## config.mk

```make
export PLATFORM = ihp-sg13g2
export DESIGN_NAME = rotate_seq_ctrl
export DESIGN_NICKNAME = d
export VERILOG_FILES = /design/src/rtl/rotate_seq_ctrl.sv
export SDC_FILE = /design/constraint.sdc
export NUM_CORES = 1
export LEC_CHECK = 0
export ABC_AREA = 1
export BUFFER_PORTS_ARGS = -buffer_cell sg13g2_buf_2
export CORE_MARGIN = 35
export CORE_UTILIZATION = 52
export CTS_BUF_LIST = sg13g2_buf_4 sg13g2_buf_8 sg13g2_buf_16
export DETAILED_ROUTE_END_ITERATION = 10
export GPL_TIMING_DRIVEN = 0
export PLACE_DENSITY = 0.81
export SLEW_MARGIN = 25
export SYNTH_ARGS = -nofsm -noshare
export SYNTH_HDL_FRONTEND = slang
export SYNTH_SLANG_ARGS = --single-unit
```

## constraint.sdc

```tcl
create_clock -name clk -period 1.1 [get_ports clk]
set_input_delay 0.11 -clock clk [delete_from_list [all_inputs] [get_ports clk]]
set_output_delay 0.11 -clock clk [all_outputs]
set_load 0.1 [all_outputs]
```

## src/rtl/rotate_seq_ctrl.sv

```systemverilog
// rotate_seq_ctrl: sequencer for an external 8-bit parallel-load / rotate-right
// register. It loads a start pattern and then rotates it either a fixed number
// of times or until stopped. Rotation steps are paced by a DIV-cycle prescaler.
// The register has no hold mode, so holding is done by reloading q onto itself.
// When a job ends, the final register contents are reported on result.
module rotate_seq_ctrl #(
    parameter int DIV    = 4,
    parameter int STEP_W = 4
) (
    input  logic              clk,
    input  logic              rst,
    input  logic              start,
    input  logic [7:0]        pattern,
    input  logic [STEP_W-1:0] steps,
    input  logic              continuous,
    input  logic              stop,
    input  logic [7:0]        q,
    output logic              sl,
    output logic [7:0]        pin,
    output logic              busy,
    output logic              done,
    output logic [7:0]        result
);

    localparam int                CNT_W    = (DIV > 1) ? $clog2(DIV) : 1;
    localparam logic [CNT_W-1:0]  DIV_LAST = CNT_W'(DIV - 1);
    localparam logic [STEP_W-1:0] ONE_STEP = STEP_W'(1);

    typedef enum logic [1:0] {
        S_IDLE,
        S_LOAD,
        S_ROTATE,
        S_DONE
    } state_t;

    state_t            state_q,     state_d;
    logic [CNT_W-1:0]  divcnt_q,    divcnt_d;
    logic [STEP_W-1:0] remaining_q, remaining_d;
    logic [7:0]        pattern_r_q, pattern_r_d;
    logic              cont_r_q,    cont_r_d;
    logic              done_q,      done_d;
    logic [7:0]        result_q,    result_d;
    logic              tick;

    // A rotation step is due on the last cycle of each prescaler period.
    assign tick = (state_q == S_ROTATE) && (divcnt_q == DIV_LAST);

    // Register control: reload q (hold) unless loading, clearing, or rotating.
    // A stop request wins over a due tick, so no rotation happens that cycle.
    always_comb begin
        sl  = 1'b1;
        pin = q;
        if (rst) begin
            pin = 8'h00;
        end else if (state_q == S_LOAD) begin
            pin = pattern_r_q;
        end else if (tick && !stop) begin
            sl = 1'b0;
        end
    end

    // Next-state logic for the job sequencer.
    always_comb begin
        state_d     = state_q;
        divcnt_d    = divcnt_q;
        remaining_d = remaining_q;
        pattern_r_d = pattern_r_q;
        cont_r_d    = cont_r_q;
        done_d      = 1'b0;
        result_d    = result_q;
        case (state_q)
            S_IDLE: begin
                if (start) begin
                    pattern_r_d = pattern;
                    remaining_d = steps;
                    cont_r_d    = continuous;
                    state_d     = S_LOAD;
                end
            end
            S_LOAD: begin
                divcnt_d = '0;
                if (!cont_r_q && (remaining_q == '0)) begin
                    state_d = S_DONE;
                end else begin
                    state_d = S_ROTATE;
                end
            end
            S_ROTATE: begin
                if (stop) begin
                    state_d = S_DONE;
                end else if (tick) begin
                    divcnt_d = '0;
                    if (!cont_r_q && (remaining_q != '0)) begin
                        remaining_d = remaining_q - ONE_STEP;
                    end
                    if (!cont_r_q && (remaining_q == ONE_STEP)) begin
                        state_d = S_DONE;
                    end
                end else begin
                    divcnt_d = divcnt_q + 1'b1;
                end
            end
            S_DONE: begin
                result_d = q;
                done_d   = 1'b1;
                state_d  = S_IDLE;
            end
            default: begin
                state_d = S_IDLE;
            end
        endcase
    end

    // State and output registers with synchronous reset.
    always_ff @(posedge clk) begin
        if (rst) begin
            state_q     <= S_IDLE;
            divcnt_q    <= '0;
            remaining_q <= '0;
            pattern_r_q <= 8'h00;
            cont_r_q    <= 1'b0;
            done_q      <= 1'b0;
            result_q    <= 8'h00;
        end else begin
            state_q     <= state_d;
            divcnt_q    <= divcnt_d;
            remaining_q <= remaining_d;
            pattern_r_q <= pattern_r_d;
            cont_r_q    <= cont_r_d;
            done_q      <= done_d;
            result_q    <= result_d;
        end
    end

    assign busy   = (state_q != S_IDLE);
    assign done   = done_q;
    assign result = result_q;

endmodule
```

After elaboration in Yosys (flattened, before gate mapping)
Cells that the tools add are included.
{ "word_totals": {"ff_bits": 26, "inputBits": 25, "out_inout_bits": 19, "wordCells": 57} }
{ "classes": {"add_sub_neg": 2, "eq_ne": 11, "muxes": 20, "n_reduce_logical": 17} }
{ "ops": {"columns": ["op", "n"], "rows": [
  ["$mux W4", 4],
  ["$mux W8", 2],
  ["$mux W2", 6],
  ["$pmux W2 S4", 1],
  ["$pmux W4 S2", 1],
  ["$eq A2 B2 Y1 const B", 3],
  ["$ne A2 B2 Y1 const B", 3],
  ["$reduce_bool A2 Y1", 3],
  ["$logic_and A1 B1 Y1", 5],
  ["$mux W1", 5],
  ["$reduce_and A5 Y1", 1],
  ["$eq A4 B1 Y1 const B", 1],
  ["$logic_not A4 Y1", 1],
  ["$pmux W2 S2", 1],
  ["$reduce_and A2 Y1", 2],
  ["$reduce_bool A4 Y1", 1],
  ["$sub A4 B1 Y4 const B", 1],
  ["$ne A3 B2 Y1 const B", 1],
  ["$ne A3 B3 Y1 const B", 1],
  ["$reduce_and A3 Y1", 1],
  ["$add A2 B1 Y2 const B", 1],
  ["$eq A2 B1 Y1 const B", 1],
  ["$logic_not A1 Y1", 2],
  ["$logic_not A2 Y1", 1],
  ["$ne A2 B1 Y1 const B", 1]
]} }

Depth between registers and ports, before layout
Gate-level depths: netlist of the first run.
{ "depth": {"ltp_word": 6, "depth_mapped": 9, "depth_no_buf": 9} }

Least setup slack after synthesis of the first run
No wires, ideal clock.
{ "synth_path": {"kind": "register to output", "start": "reg state_q[0]", "end": "out pin[3]", "arrival_ps": 1253, "required_time_ps": 990, "path_slack_ps": -263, "path_stages_with_launch": 6, "path_buffers": 1, "cell_sequence": "dfrbpq_1 inv_4 nor2_2 buf_1 o21ai_1 a21oi_1"} }
{ "synth_via": {"elab_chain_cells": 3} }
{ "synth_lines": {"columns": ["element", "line_no", "text"], "rows": [
  ["start, declared", "36", "state_t state_q, state_d;"],
  ["start signal, assigned", "125", "state_q <= state_d;"],
  ["$eq A2 B1 Y1", "55", "end else if (state_q == S_LOAD) begin"],
  ["$mux W8", "55", null],
  ["$mux W8", "53", "if (rst) begin"],
  ["end, declared", "19", "output logic [7:0] pin,"]
]} }
Every way passes these cells.

Worst setup path in the final report of the first run
{ "layout_path": {"start": "reg state_q[0]", "end": "out pin[2]"} }
The elaborated chain is that of the path after synthesis.

==> key figures, run 1 <==
Yosys
  • Yosys top cell area share: 51.8%
  • Distinct cells, synth: 20
  • Syn_area_per_cell: 14.4 um2
  • Synthesis Warnings: 1
  • Main area contributors after synthesis: dfrbpq_1, o21ai_1, nand2_1
  • Synthesized area: 0.00246 mm2
  • #FFs+latches synth: 26
  • Post-synth top area cell: dfrbpq_1
  • Mapped Cells: 171
  • Fraction of the yosys area taken by sequential cells: 51.8%

Clock tree
  • TritonCTS clock tree: done
  • Clk Latency, worst-skew pair: 200 ps
  • Bufs on Longest Clock Path: 2
  • CTS Buf Count: 5
  • Htree depth: 2
  • Root Buffer: buf_4
  • Clock-pin transition on the worst setup and hold timing paths: 50 ps
  • Clock sinks: 26

Drt
  • Antenna Violating Nets Remaining: 0
  • Initial DRC count: 87
  • DRC violations left: 0
  • Via-to-Cell Ratio: 5.45
  • WL/cell: 25.7 um
  • Final wirelength: 7090 um
  • Drt pass-1 iters: 4
  • Vias: 1505

Placement
  • Place WS: -198 ps
  • Gpl congestion: 0.498
  • Number of port buffers: 43
  • Placed Cells: 247
  • DP HPWL: 4820 um

Die
  • Tapcells: 0
  • Die Y: 139 um
  • Row Count: 17
  • # IOs: 44
  • Initial Utilization: 55.7%
  • Die ar.: 0.0192 mm2
  • Die width: 139 um
  • Core region area: 0.00441 mm2

STA
  • Actual slew at the worst max-slew pin: 221 ps
  • Slew Limit Fails: 0
  • Setup TNS: -354 ps
  • Achievable Freq: 825 MHz
  • Final setup vio count: 8
  • Fin. Hold Viols: 0
  • Max-fanout violation count: 0
  • Worst Hold Slack: 54.1 ps
  • Setup ws final: -113 ps
  • Worst Clk Skew: 2.09 ps
  • Unrepaired setup endpoints after global routing: true
  • Fin crit share: 110%
  • Max_slew headroom: 91.2%
  • Final min period: 1210 ps

Layout
  • Most common cell after layout, fill and taps aside: buf_2
  • Final std cells w/o fill: 276
  • Final Core Density: 83.7%
  • Layout cell share with drive strength beyond 1: 26.1%
  • Final nets: 301
  • ANT cells: 0
  • Area Overhead vs Synth: 50.3%
  • Most frequent cells in the layout: buf_2, o21ai_1, inv_1, nand2_1, tiehi

Outcome
  • Failing checks: negative setup slack
  • Status: finished, violations left

Worst setup path
  • Worst setup path startpoint: state_q[0]$_SDFFE_PP0P_
  • Critical path arrival: 1100 ps
  • Crit path max fanout: 6
  • Worst R2R End: pattern_r_q[0]$_SDFFE_PP0P_
  • Critical path type: flip-flop to output pin
  • Reg2reg setup slack: 0 ps
  • Startpoint Class: flip-flop
  • CP Capture Type: output pin
  • Reg2Reg Depth: 9
  • Critical Path Sink: pin[2]
  • Worst r2r src: state_q[1]$_SDFFE_PP0P_
  • Worst Path Required: 990 ps

Power and ir drop
  • P_int: 1.93 mW
  • P_leak: 77.1 nW
  • Clock power frac: 13.9%
  • Reg power frac: 53.6%
  • Switching Share: 27.8%
  • Worst VDD drop: 7.93 mV
  • Comb pwr share: 32.4%
  • Power Dens Cells: 724 mW/mm2
  • Sw Pwr: 745 uW

Global route
  • Largest net degree at the start of global routing: 9
  • Number of global-route vias before repair: 1358
  • Total gr overflow: 0
  • Gr usage total: 4.33%
  • Initial antenna violation count: 0
  • First-pass GRT wire length: 9090 um

Worst hold path
  • Hold Crit Class: input port to flip-flop

Job
  • Max cap viols: 0
-- kinds of logic (layout without fill, tap and decap cells) --
logic type      count (synthesis)  count (layout)  share of synthesized area (%)
simple gates                   63              63                           20.9
compound gates                 50              50                           18.5
buf+inv                        31             111                           8.49
flops                          26              26                           51.8
other cells                     1              26                          0.295
-- worst max-delay path: stages (launching register included) --
cell,delay [ps]
dfrbpq_2,210
inv_4,40
nor2_2,80
buf_8,100
buf_1,90
o21ai_1,80
a21oi_1,150
buf_8,150
-- cells in the mapped netlist (all sizes together) --
cell type  number
a21oi          21
buf             5
dfrbpq         26
inv            26
nand2          30
nand2b          2
nand3           8
nand3b          1
nor2           14
nor2b           3
nor3            5
o21ai          29
tiehi           1
-- timing repair --
item | in CTS | in global routing
pin swaps | 3 | 6
endpoints found under the hold margin | 0 | 0
setup buffers | 6 | 16
hold buffers | 0 | 0
gates resized for setup | 27 | 18
setup endpoints to repair | 17 | 11
-- metal layers --
layer | vias to the layer above | wire length [um] | GRT usage, %
Metal2 | 668 | 3990 | 11.2
Metal3 | 74 | 2630 | 6.61
Metal5 | - | 0 | 0
Metal4 | 0 | 466 | 0
Metal1 | 763 | - | -
-- flip-flops by register name (all words and copies together), names as in the netlist --
name / flops
pattern_r_q: 8
result: 8
remaining_q: 4
divcnt_q: 2
state_q: 2
cont_r_q: 1
done: 1
-- cell type report --
class,instances,area (um2)
sequential,26,1280
multi-input combinational,113,1000
timing repair buffer,73,864
fill,165,719
tie,26,189
inverter,26,147
buffer,5,131
clock buffer,5,72.6
clock inverter,2,10.9
-- worst min path at each step --
stage          from                     to  slack [ps]  cells past startpoint
2_1_floorplan   rst  cont_r_q$_SDFFE_PP0P_         160                      1
3_3_place_gp    rst  cont_r_q$_SDFFE_PP0P_         260                      2
3_5_place_dp    rst  cont_r_q$_SDFFE_PP0P_         260                      2
4_1_cts         rst  cont_r_q$_SDFFE_PP0P_          50                      2
5_1_grt         rst  cont_r_q$_SDFFE_PP0P_          40                      2
6_report        rst  cont_r_q$_SDFFE_PP0P_          50                      2
-- power by group through the flow --
| stage | clock (mW) | sequential [mW] | combinational, mW |
|---|---|---|---|
| after global placement | 0 | 1.44 | 0.567 |
| after floorplan | 0 | 1.48 | 0.395 |
| after CTS | 0.377 | 1.43 | 0.706 |
| final | 0.373 | 1.43 | 0.867 |
| after detailed placement | 0 | 1.45 | 0.586 |
| after global routing | 0.414 | 1.44 | 0.918 |
-- stage by stage --
| stage | instance area, um2 | power [mW] |
|---|---|---|
| floorplan | 2650 | 1.88 |
| global placement | 3040 | 2.01 |
| detailed placement | 3100 | 2.03 |
| CTS | 3410 | 2.52 |
| global route | 3690 | 2.77 |
| finish | 3690 | 2.68 |
Note: power is estimated with default switching activity, not from simulation.
==> inputs of run 2 (changes only) <==
- HOLD_SLACK_MARGIN: unset -> 0.08
==> key figures, run 2 (synthesized netlist as in run 1, its figures left out) <==
STA
  • Slew Limit Fails: 0 (unchanged)
  • Actual slew at the worst max-slew pin: 222 ps (+1.14 ps)
  • Final setup vio count: 12 (+4)
  • Final min period: 1200 ps (-13.6 ps)
  • Achievable Freq: 834 MHz (+1.1%)
  • Setup ws final: -98.9 ps (+13.6 ps)
  • Worst Clk Skew: 6.15 ps (+4.07 ps)
  • Fin. Hold Viols: 0 (unchanged)
  • Fin crit share: 109% (-1.2 points)
  • Worst Hold Slack: 89.1 ps (+35.1 ps)
  • Max_slew headroom: 91.1% (about the same)
  • Max-fanout violation count: 0 (unchanged)
  • Setup TNS: -578 ps (-223 ps)
  • Unrepaired setup endpoints after global routing: true

Layout
  • Filler instances: 147 (-11%)
  • Final nets: 306 (+1.7%)
  • Most frequent cells in the layout: buf_2, o21ai_1, buf_1
  • Storage cell area: 0.00128 mm2 (unchanged)
  • Layout cell share with drive strength beyond 1: 27.0% (+0.96 points)
  • Most common cell after layout, fill and taps aside: buf_2
  • ANT cells: 0 (unchanged)
  • Final Cell Area: 0.00376 mm2 (+1.9%)
  • Multi-input logic area: 0.00102 mm2 (+1.4%)
  • Area Overhead vs Synth: 53.2%
  • Final Core Density: 85.3% (+1.6 points)

Worst setup path
  • Startpoint Class: flip-flop
  • Worst Path Required: 990 ps (about the same)
  • Critical path type: flip-flop to output pin
  • Reg2reg setup slack: -80 ps (-80 ps)
  • CP Capture Type: output pin
  • Critical path arrival: 1090 ps (about the same)
  • Crit path max fanout: 8 (+2)

Die
  • Initial Utilization: 55.7% (unchanged)
  • Die Y: 139 um (unchanged)
  • Die width: 139 um (unchanged)
  • Die ar.: 0.0192 mm2 (unchanged)
  • Row Count: 17 (unchanged)
  • # IOs: 44 (unchanged)
  • Tapcells: 0 (unchanged)
  • Core region area: 0.00441 mm2 (unchanged)

Clock tree
  • Root Buffer: buf_4
  • Bufs on Longest Clock Path: 2 (unchanged)
  • Htree depth: 2 (unchanged)
  • TritonCTS clock tree: done
  • Clock-pin transition on the worst setup and hold timing paths: 50 ps (about the same)
  • Clock sinks: 26 (unchanged)
  • Clk Latency, worst-skew pair: 200 ps (about the same)
  • CTS Buf Count: 5 (unchanged)

Drt
  • Antenna Violating Nets Remaining: 0 (unchanged)
  • Initial DRC count: 187 (+110%)
  • Via-to-Cell Ratio: 5.60 (+2.8%)
  • Drt pass-1 iters: 4 (unchanged)
  • WL/cell: 26.2 um (+2.0%)
  • DRC violations left: 0 (unchanged)
  • Final wirelength: 7360 um (+3.8%)
  • Vias: 1575 (+4.7%)

Global route
  • Gr usage total: 4.48% (+0.15 points)
  • Initial antenna violation count: 0 (unchanged)
  • First-pass GRT wire length: 9450 um (+4.0%)
  • Largest net degree at the start of global routing: 9 (unchanged)
  • Total gr overflow: 0 (unchanged)
  • Number of global-route vias before repair: 1389 (+2.3%)

Power and ir drop
  • Clock power frac: 14.1% (+0.2 points)
  • Switching Share: 28.2% (+0.38 points)
  • Sw Pwr: 762 uW (+2.3%)
  • Power Dens Cells: 718 mW/mm2 (-0.93%)
  • P_leak: 77.0 nW (about the same)
  • P_int: 1.94 mW (+0.45%)
  • Worst VDD drop: 8.02 mV (+1.1%)
  • Reg power frac: 53.2% (-0.4 points)
  • Comb pwr share: 32.7% (+0.3 points)

Outcome
  • Failing checks: negative setup slack
  • Status: finished, violations left

Placement
  • Placed cell areas: 0.00310 mm2 (unchanged)
  • Number of port buffers: 43 (unchanged)
  • Gpl congestion: 0.498 (unchanged)
  • DP HPWL: 4820 um (unchanged)

Job
  • Max cap viols: 0 (unchanged)

Worst hold path
  • Hold Crit Class: input port to flip-flop
==> run 2: layout make-up <==
type	count	share of cell area (%)
Buffer	5	3.47
Clock buffer	5	1.93
Tie cell	26	5.01
Timing Repair Buffer	78	24.4
Sequential cell	26	33.9
Inverter	26	3.91
Multi-Input combinational cell	113	27.0
Clock inverter	2	0.289
==> run 2: power groups by stage <==
stage,clock (mW),combinational [mW],sequential [mW]
finish,0.381,0.884,1.44
global route,0.411,0.937,1.44
CTS,0.377,0.708,1.43
detailed placement,0,0.586,1.45
global placement,0,0.567,1.44
floorplan,0,0.395,1.48
==> run 2: through the flow <==
stage | worst slack (ps) | instances | power (mW)
after global placement | 12.9 | 239 | 2.01
after global routing | -168 | 281 | 2.79
final | -98.9 | 281 | 2.70
after floorplan | -93.7 | 196 | 1.88
after CTS | -57.5 | 261 | 2.52
after detailed placement | -198 | 247 | 2.03
==> run 2: routing by layer <==
layer	routed length [um]	vias up	track usage, %	share of wire, %
Metal5	0	-	0	0
Metal4	638	0	0	8.7
Metal3	2780	89	6.79	38
Metal2	3940	714	11.6	54
Metal1	-	772	-	-
==> run 2: final timing paths <==
path	startpoint	end	cells past startpoint
max	state_q[0]$_SDFFE_PP0P_	pin[3]	8
min	q[2]	result[2]$_SDFFE_PP0P_	3
max reg2reg	state_q[0]$_SDFFE_PP0P_	remaining_q[3]$_SDFFE_PP0P_	8
min reg2reg	result[4]$_SDFFE_PP0P_	result[4]$_SDFFE_PP0P_	2
==> run 2: worst max-delay path, cell delays in order, from the launching register on <==
cell and delay, ps:
dfrbpq_2 220, inv_4 40, nor2_2 90, buf_8 110, buf_16 70, buf_16 60
o21ai_1 70, a21oi_2 100, buf_8 130
==> run 2: timing repair <==
action,CTS,global route
pin swaps,3,10
hold buffers,1,0
setup endpoints to repair,17,11
hold endpoints to repair,1,0
resized for setup,27,23
setup buffers,6,21
==> inputs of run 3 (changes only) <==
- PLACE_DENSITY: 0.81 -> 0.8
==> key figures, run 3 (synthesized netlist as in run 1, its figures left out) <==
Outcome
  • Status: finished, violations left
  • Failing checks: negative setup slack

Clock tree
  • Bufs on Longest Clock Path: 2 (unchanged)
  • TritonCTS clock tree: done
  • Clk Latency, worst-skew pair: 200 ps (about the same)
  • Clock-pin transition on the worst setup and hold timing paths: 50 ps (about the same)
  • Clock sinks: 26 (unchanged)
  • Root Buffer: buf_4
  • CTS Buf Count: 5 (unchanged)
  • Htree depth: 2 (unchanged)

Worst setup path
  • Worst setup path startpoint: state_q[0]$_SDFFE_PP0P_
  • Worst Path Required: 990 ps (about the same)
  • Reg2reg setup slack: -60 ps (+20 ps)
  • Worst R2R End: remaining_q[3]$_SDFFE_PP0P_
  • CP Capture Type: output pin
  • Worst path bufs/invs: 5 (unchanged)
  • Reg2Reg Depth: 9 (+1)
  • CP max stage cell: dfrbpq_2
  • Most common cell on crit path: buf_8
  • Worst r2r src: state_q[0]$_SDFFE_PP0P_
  • Startpoint Class: flip-flop
  • CP top delay family: buffers and inverters
  • CP max stage delay: 210 ps (about the same)
  • Crit path max fanout: 4 (-4)
  • Critical path arrival: 1090 ps (about the same)
  • Crit-path cells: inv_4 > nor2_2 > buf_8 > buf_1 > buf_8 > o21ai_1 > a21oi_2 > buf_8
  • Critical path type: flip-flop to output pin

Layout
  • ANT cells: 0 (unchanged)
  • Most frequent cells in the layout: buf_2, o21ai_1, nand2_1, tiehi, inv_1
  • Final Cell Area: 0.00377 mm2 (+0.24%)
  • Layout cell share with drive strength beyond 1: 29.6% (+2.5 points)
  • Final nets: 309 (+0.98%)
  • Most common cell after layout, fill and taps aside: buf_2
  • Area Overhead vs Synth: 53.5%

STA
  • Max-fanout violation count: 0 (unchanged)
  • Fin. Hold Viols: 0 (unchanged)
  • Final setup vio count: 11 (-1)
  • Actual slew at the worst max-slew pin: 223 ps (+0.825 ps)
  • Worst Hold Slack: 81.8 ps (-7.31 ps)
  • Final min period: 1200 ps (+2.19 ps)
  • Setup TNS: -798 ps (-220 ps)
  • Max_slew headroom: 91.1% (about the same)
  • Worst Clk Skew: 8.66 ps (+2.50 ps)
  • Achievable Freq: 833 MHz (-0.18%)
  • Slew Limit Fails: 0 (unchanged)
  • Fin crit share: 109% (+0.20 points)
  • Unrepaired setup endpoints after global routing: true
  • Setup ws final: -101 ps (-2.19 ps)

Global route
  • First-pass GRT wire length: 9660 um (+2.1%)
  • Initial antenna violation count: 0 (unchanged)
  • Total gr overflow: 0 (unchanged)
  • Largest net degree at the start of global routing: 9 (unchanged)
  • Number of global-route vias before repair: 1429 (+2.9%)
  • Gr usage total: 4.47% (-0.010 points)

Placement
  • Gpl congestion: 0.496 (-0.54%)
  • DP HPWL: 4920 um (+2.0%)
  • Placed cell areas: 0.00310 mm2 (unchanged)
  • Number of port buffers: 43 (unchanged)
  • Place WS: -220 ps (-22.4 ps)

Drt
  • WL/cell: 27.6 um (+5.4%)
  • Via-to-Cell Ratio: 5.71 (+1.9%)
  • DRC violations left: 0 (unchanged)
  • Vias: 1622 (+3.0%)
  • Antenna Violating Nets Remaining: 0 (unchanged)
  • Initial DRC count: 174 (-7.0%)
  • Final wirelength: 7830 um (+6.5%)
  • Drt pass-1 iters: 4 (unchanged)

Worst hold path
  • WHS Endpoint: result[6]$_SDFFE_PP0P_
  • WHS Path Cells: 3 (unchanged)
  • Worst Min Path Start: q[6]
  • Hold Crit Class: input port to flip-flop

Power and ir drop
  • Power Dens Cells: 718 mW/mm2 (about the same)
  • Switching Share: 29.0% (+0.84 points)
  • P_int: 1.92 mW (-0.91%)
  • Worst VDD drop: 7.30 mV (-9.0%)
  • Comb pwr share: 32.4% (-0.3 points)
  • P_leak: 77.1 nW (+0.21%)
  • Sw Pwr: 787 uW (+3.2%)
  • Clock power frac: 14.7% (+0.6 points)
  • Reg power frac: 52.9% (-0.3 points)

Die
  • Row Count: 17 (unchanged)
  • Core region area: 0.00441 mm2 (unchanged)
  • Tapcells: 0 (unchanged)
  • Die width: 139 um (unchanged)
  • # IOs: 44 (unchanged)
  • Die Y: 139 um (unchanged)
  • Initial Utilization: 55.7% (unchanged)
  • Die ar.: 0.0192 mm2 (unchanged)

Job
  • Max cap viols: 0 (unchanged)
## run 3: cell count changes in the layout (fill, tap and decap cells not counted), sizes merged
| cell | delta |
|---|---|
| dlygate4sd3 | +2 |
| buf | +1 |
## run 3: final cells by class
cell class | count | area (um2)
flip-flops and latches | 26 | 1280
multi-input cells | 113 | 1020
repair buffers | 81 | 951
fillers | 146 | 639
tie cells | 26 | 189
inverters | 26 | 151
plain buffers | 5 | 99.8
clock buffers | 5 | 72.6
clock inverters | 2 | 10.9
## run 3: metal layers
| metal | global-route usage [%] | routed length (um) |
|---|---|---|
| Metal2 | 11.8 | 3940 |
| Metal3 | 6.62 | 2940 |
| Metal4 | 0 | 958 |
| Metal5 | 0 | 0 |
## run 3: power groups by stage
stage               Combinational [mW]  Sequential [mW]  Clock [mW]
floorplan                        0.395             1.48           0
global placement                 0.563             1.44           0
detailed placement               0.591             1.45           0
CTS                              0.754             1.43       0.390
global route                     0.928             1.44       0.422
finish                           0.877             1.43       0.397
## run 3: what timing repair did
item,in CTS,in global routing
endpoints found under the hold margin,2,1
resized for setup,35,18
endpoints found under the setup margin,21,21
pin swaps,5,10
setup buffers,15,14
hold buffers,2,1
## run 3: worst max path at each step
| stage | cells past startpoint | slack [ps] | to |
|---|---|---|---|
| floorplan | 3 | -90 | pin[0] |
| global placement | 6 | 30 | pin[3] |
| detailed placement | 8 | -220 | pattern_r_q[2]$_SDFFE_PP0P_ |
| CTS | 8 | -60 | pin[3] |
| global route | 8 | -170 | pin[6] |
| finish | 8 | -100 | pin[0] |
## run 3: worst register-to-register path, stage delays in order, from the launching register on
cell and delay (ps):
dfrbpq_2 210, inv_4 30, buf_2 80, nand2_2 110, nor3_2 170, nand3b_1 170, buf_4 120, nand3_1 40
nand2_1 50, nor2b_1 60
## run 3: stage by stage
step | instances | util [%] | power (mW)
6_report | 284 | 85.5 | 2.71
5_1_grt | 284 | 85.5 | 2.79
4_1_cts | 271 | 80.9 | 2.58
3_5_place_dp | 247 | 70.3 | 2.04
3_3_place_gp | 239 | 68.9 | 2.01
2_1_floorplan | 196 | - | 1.88
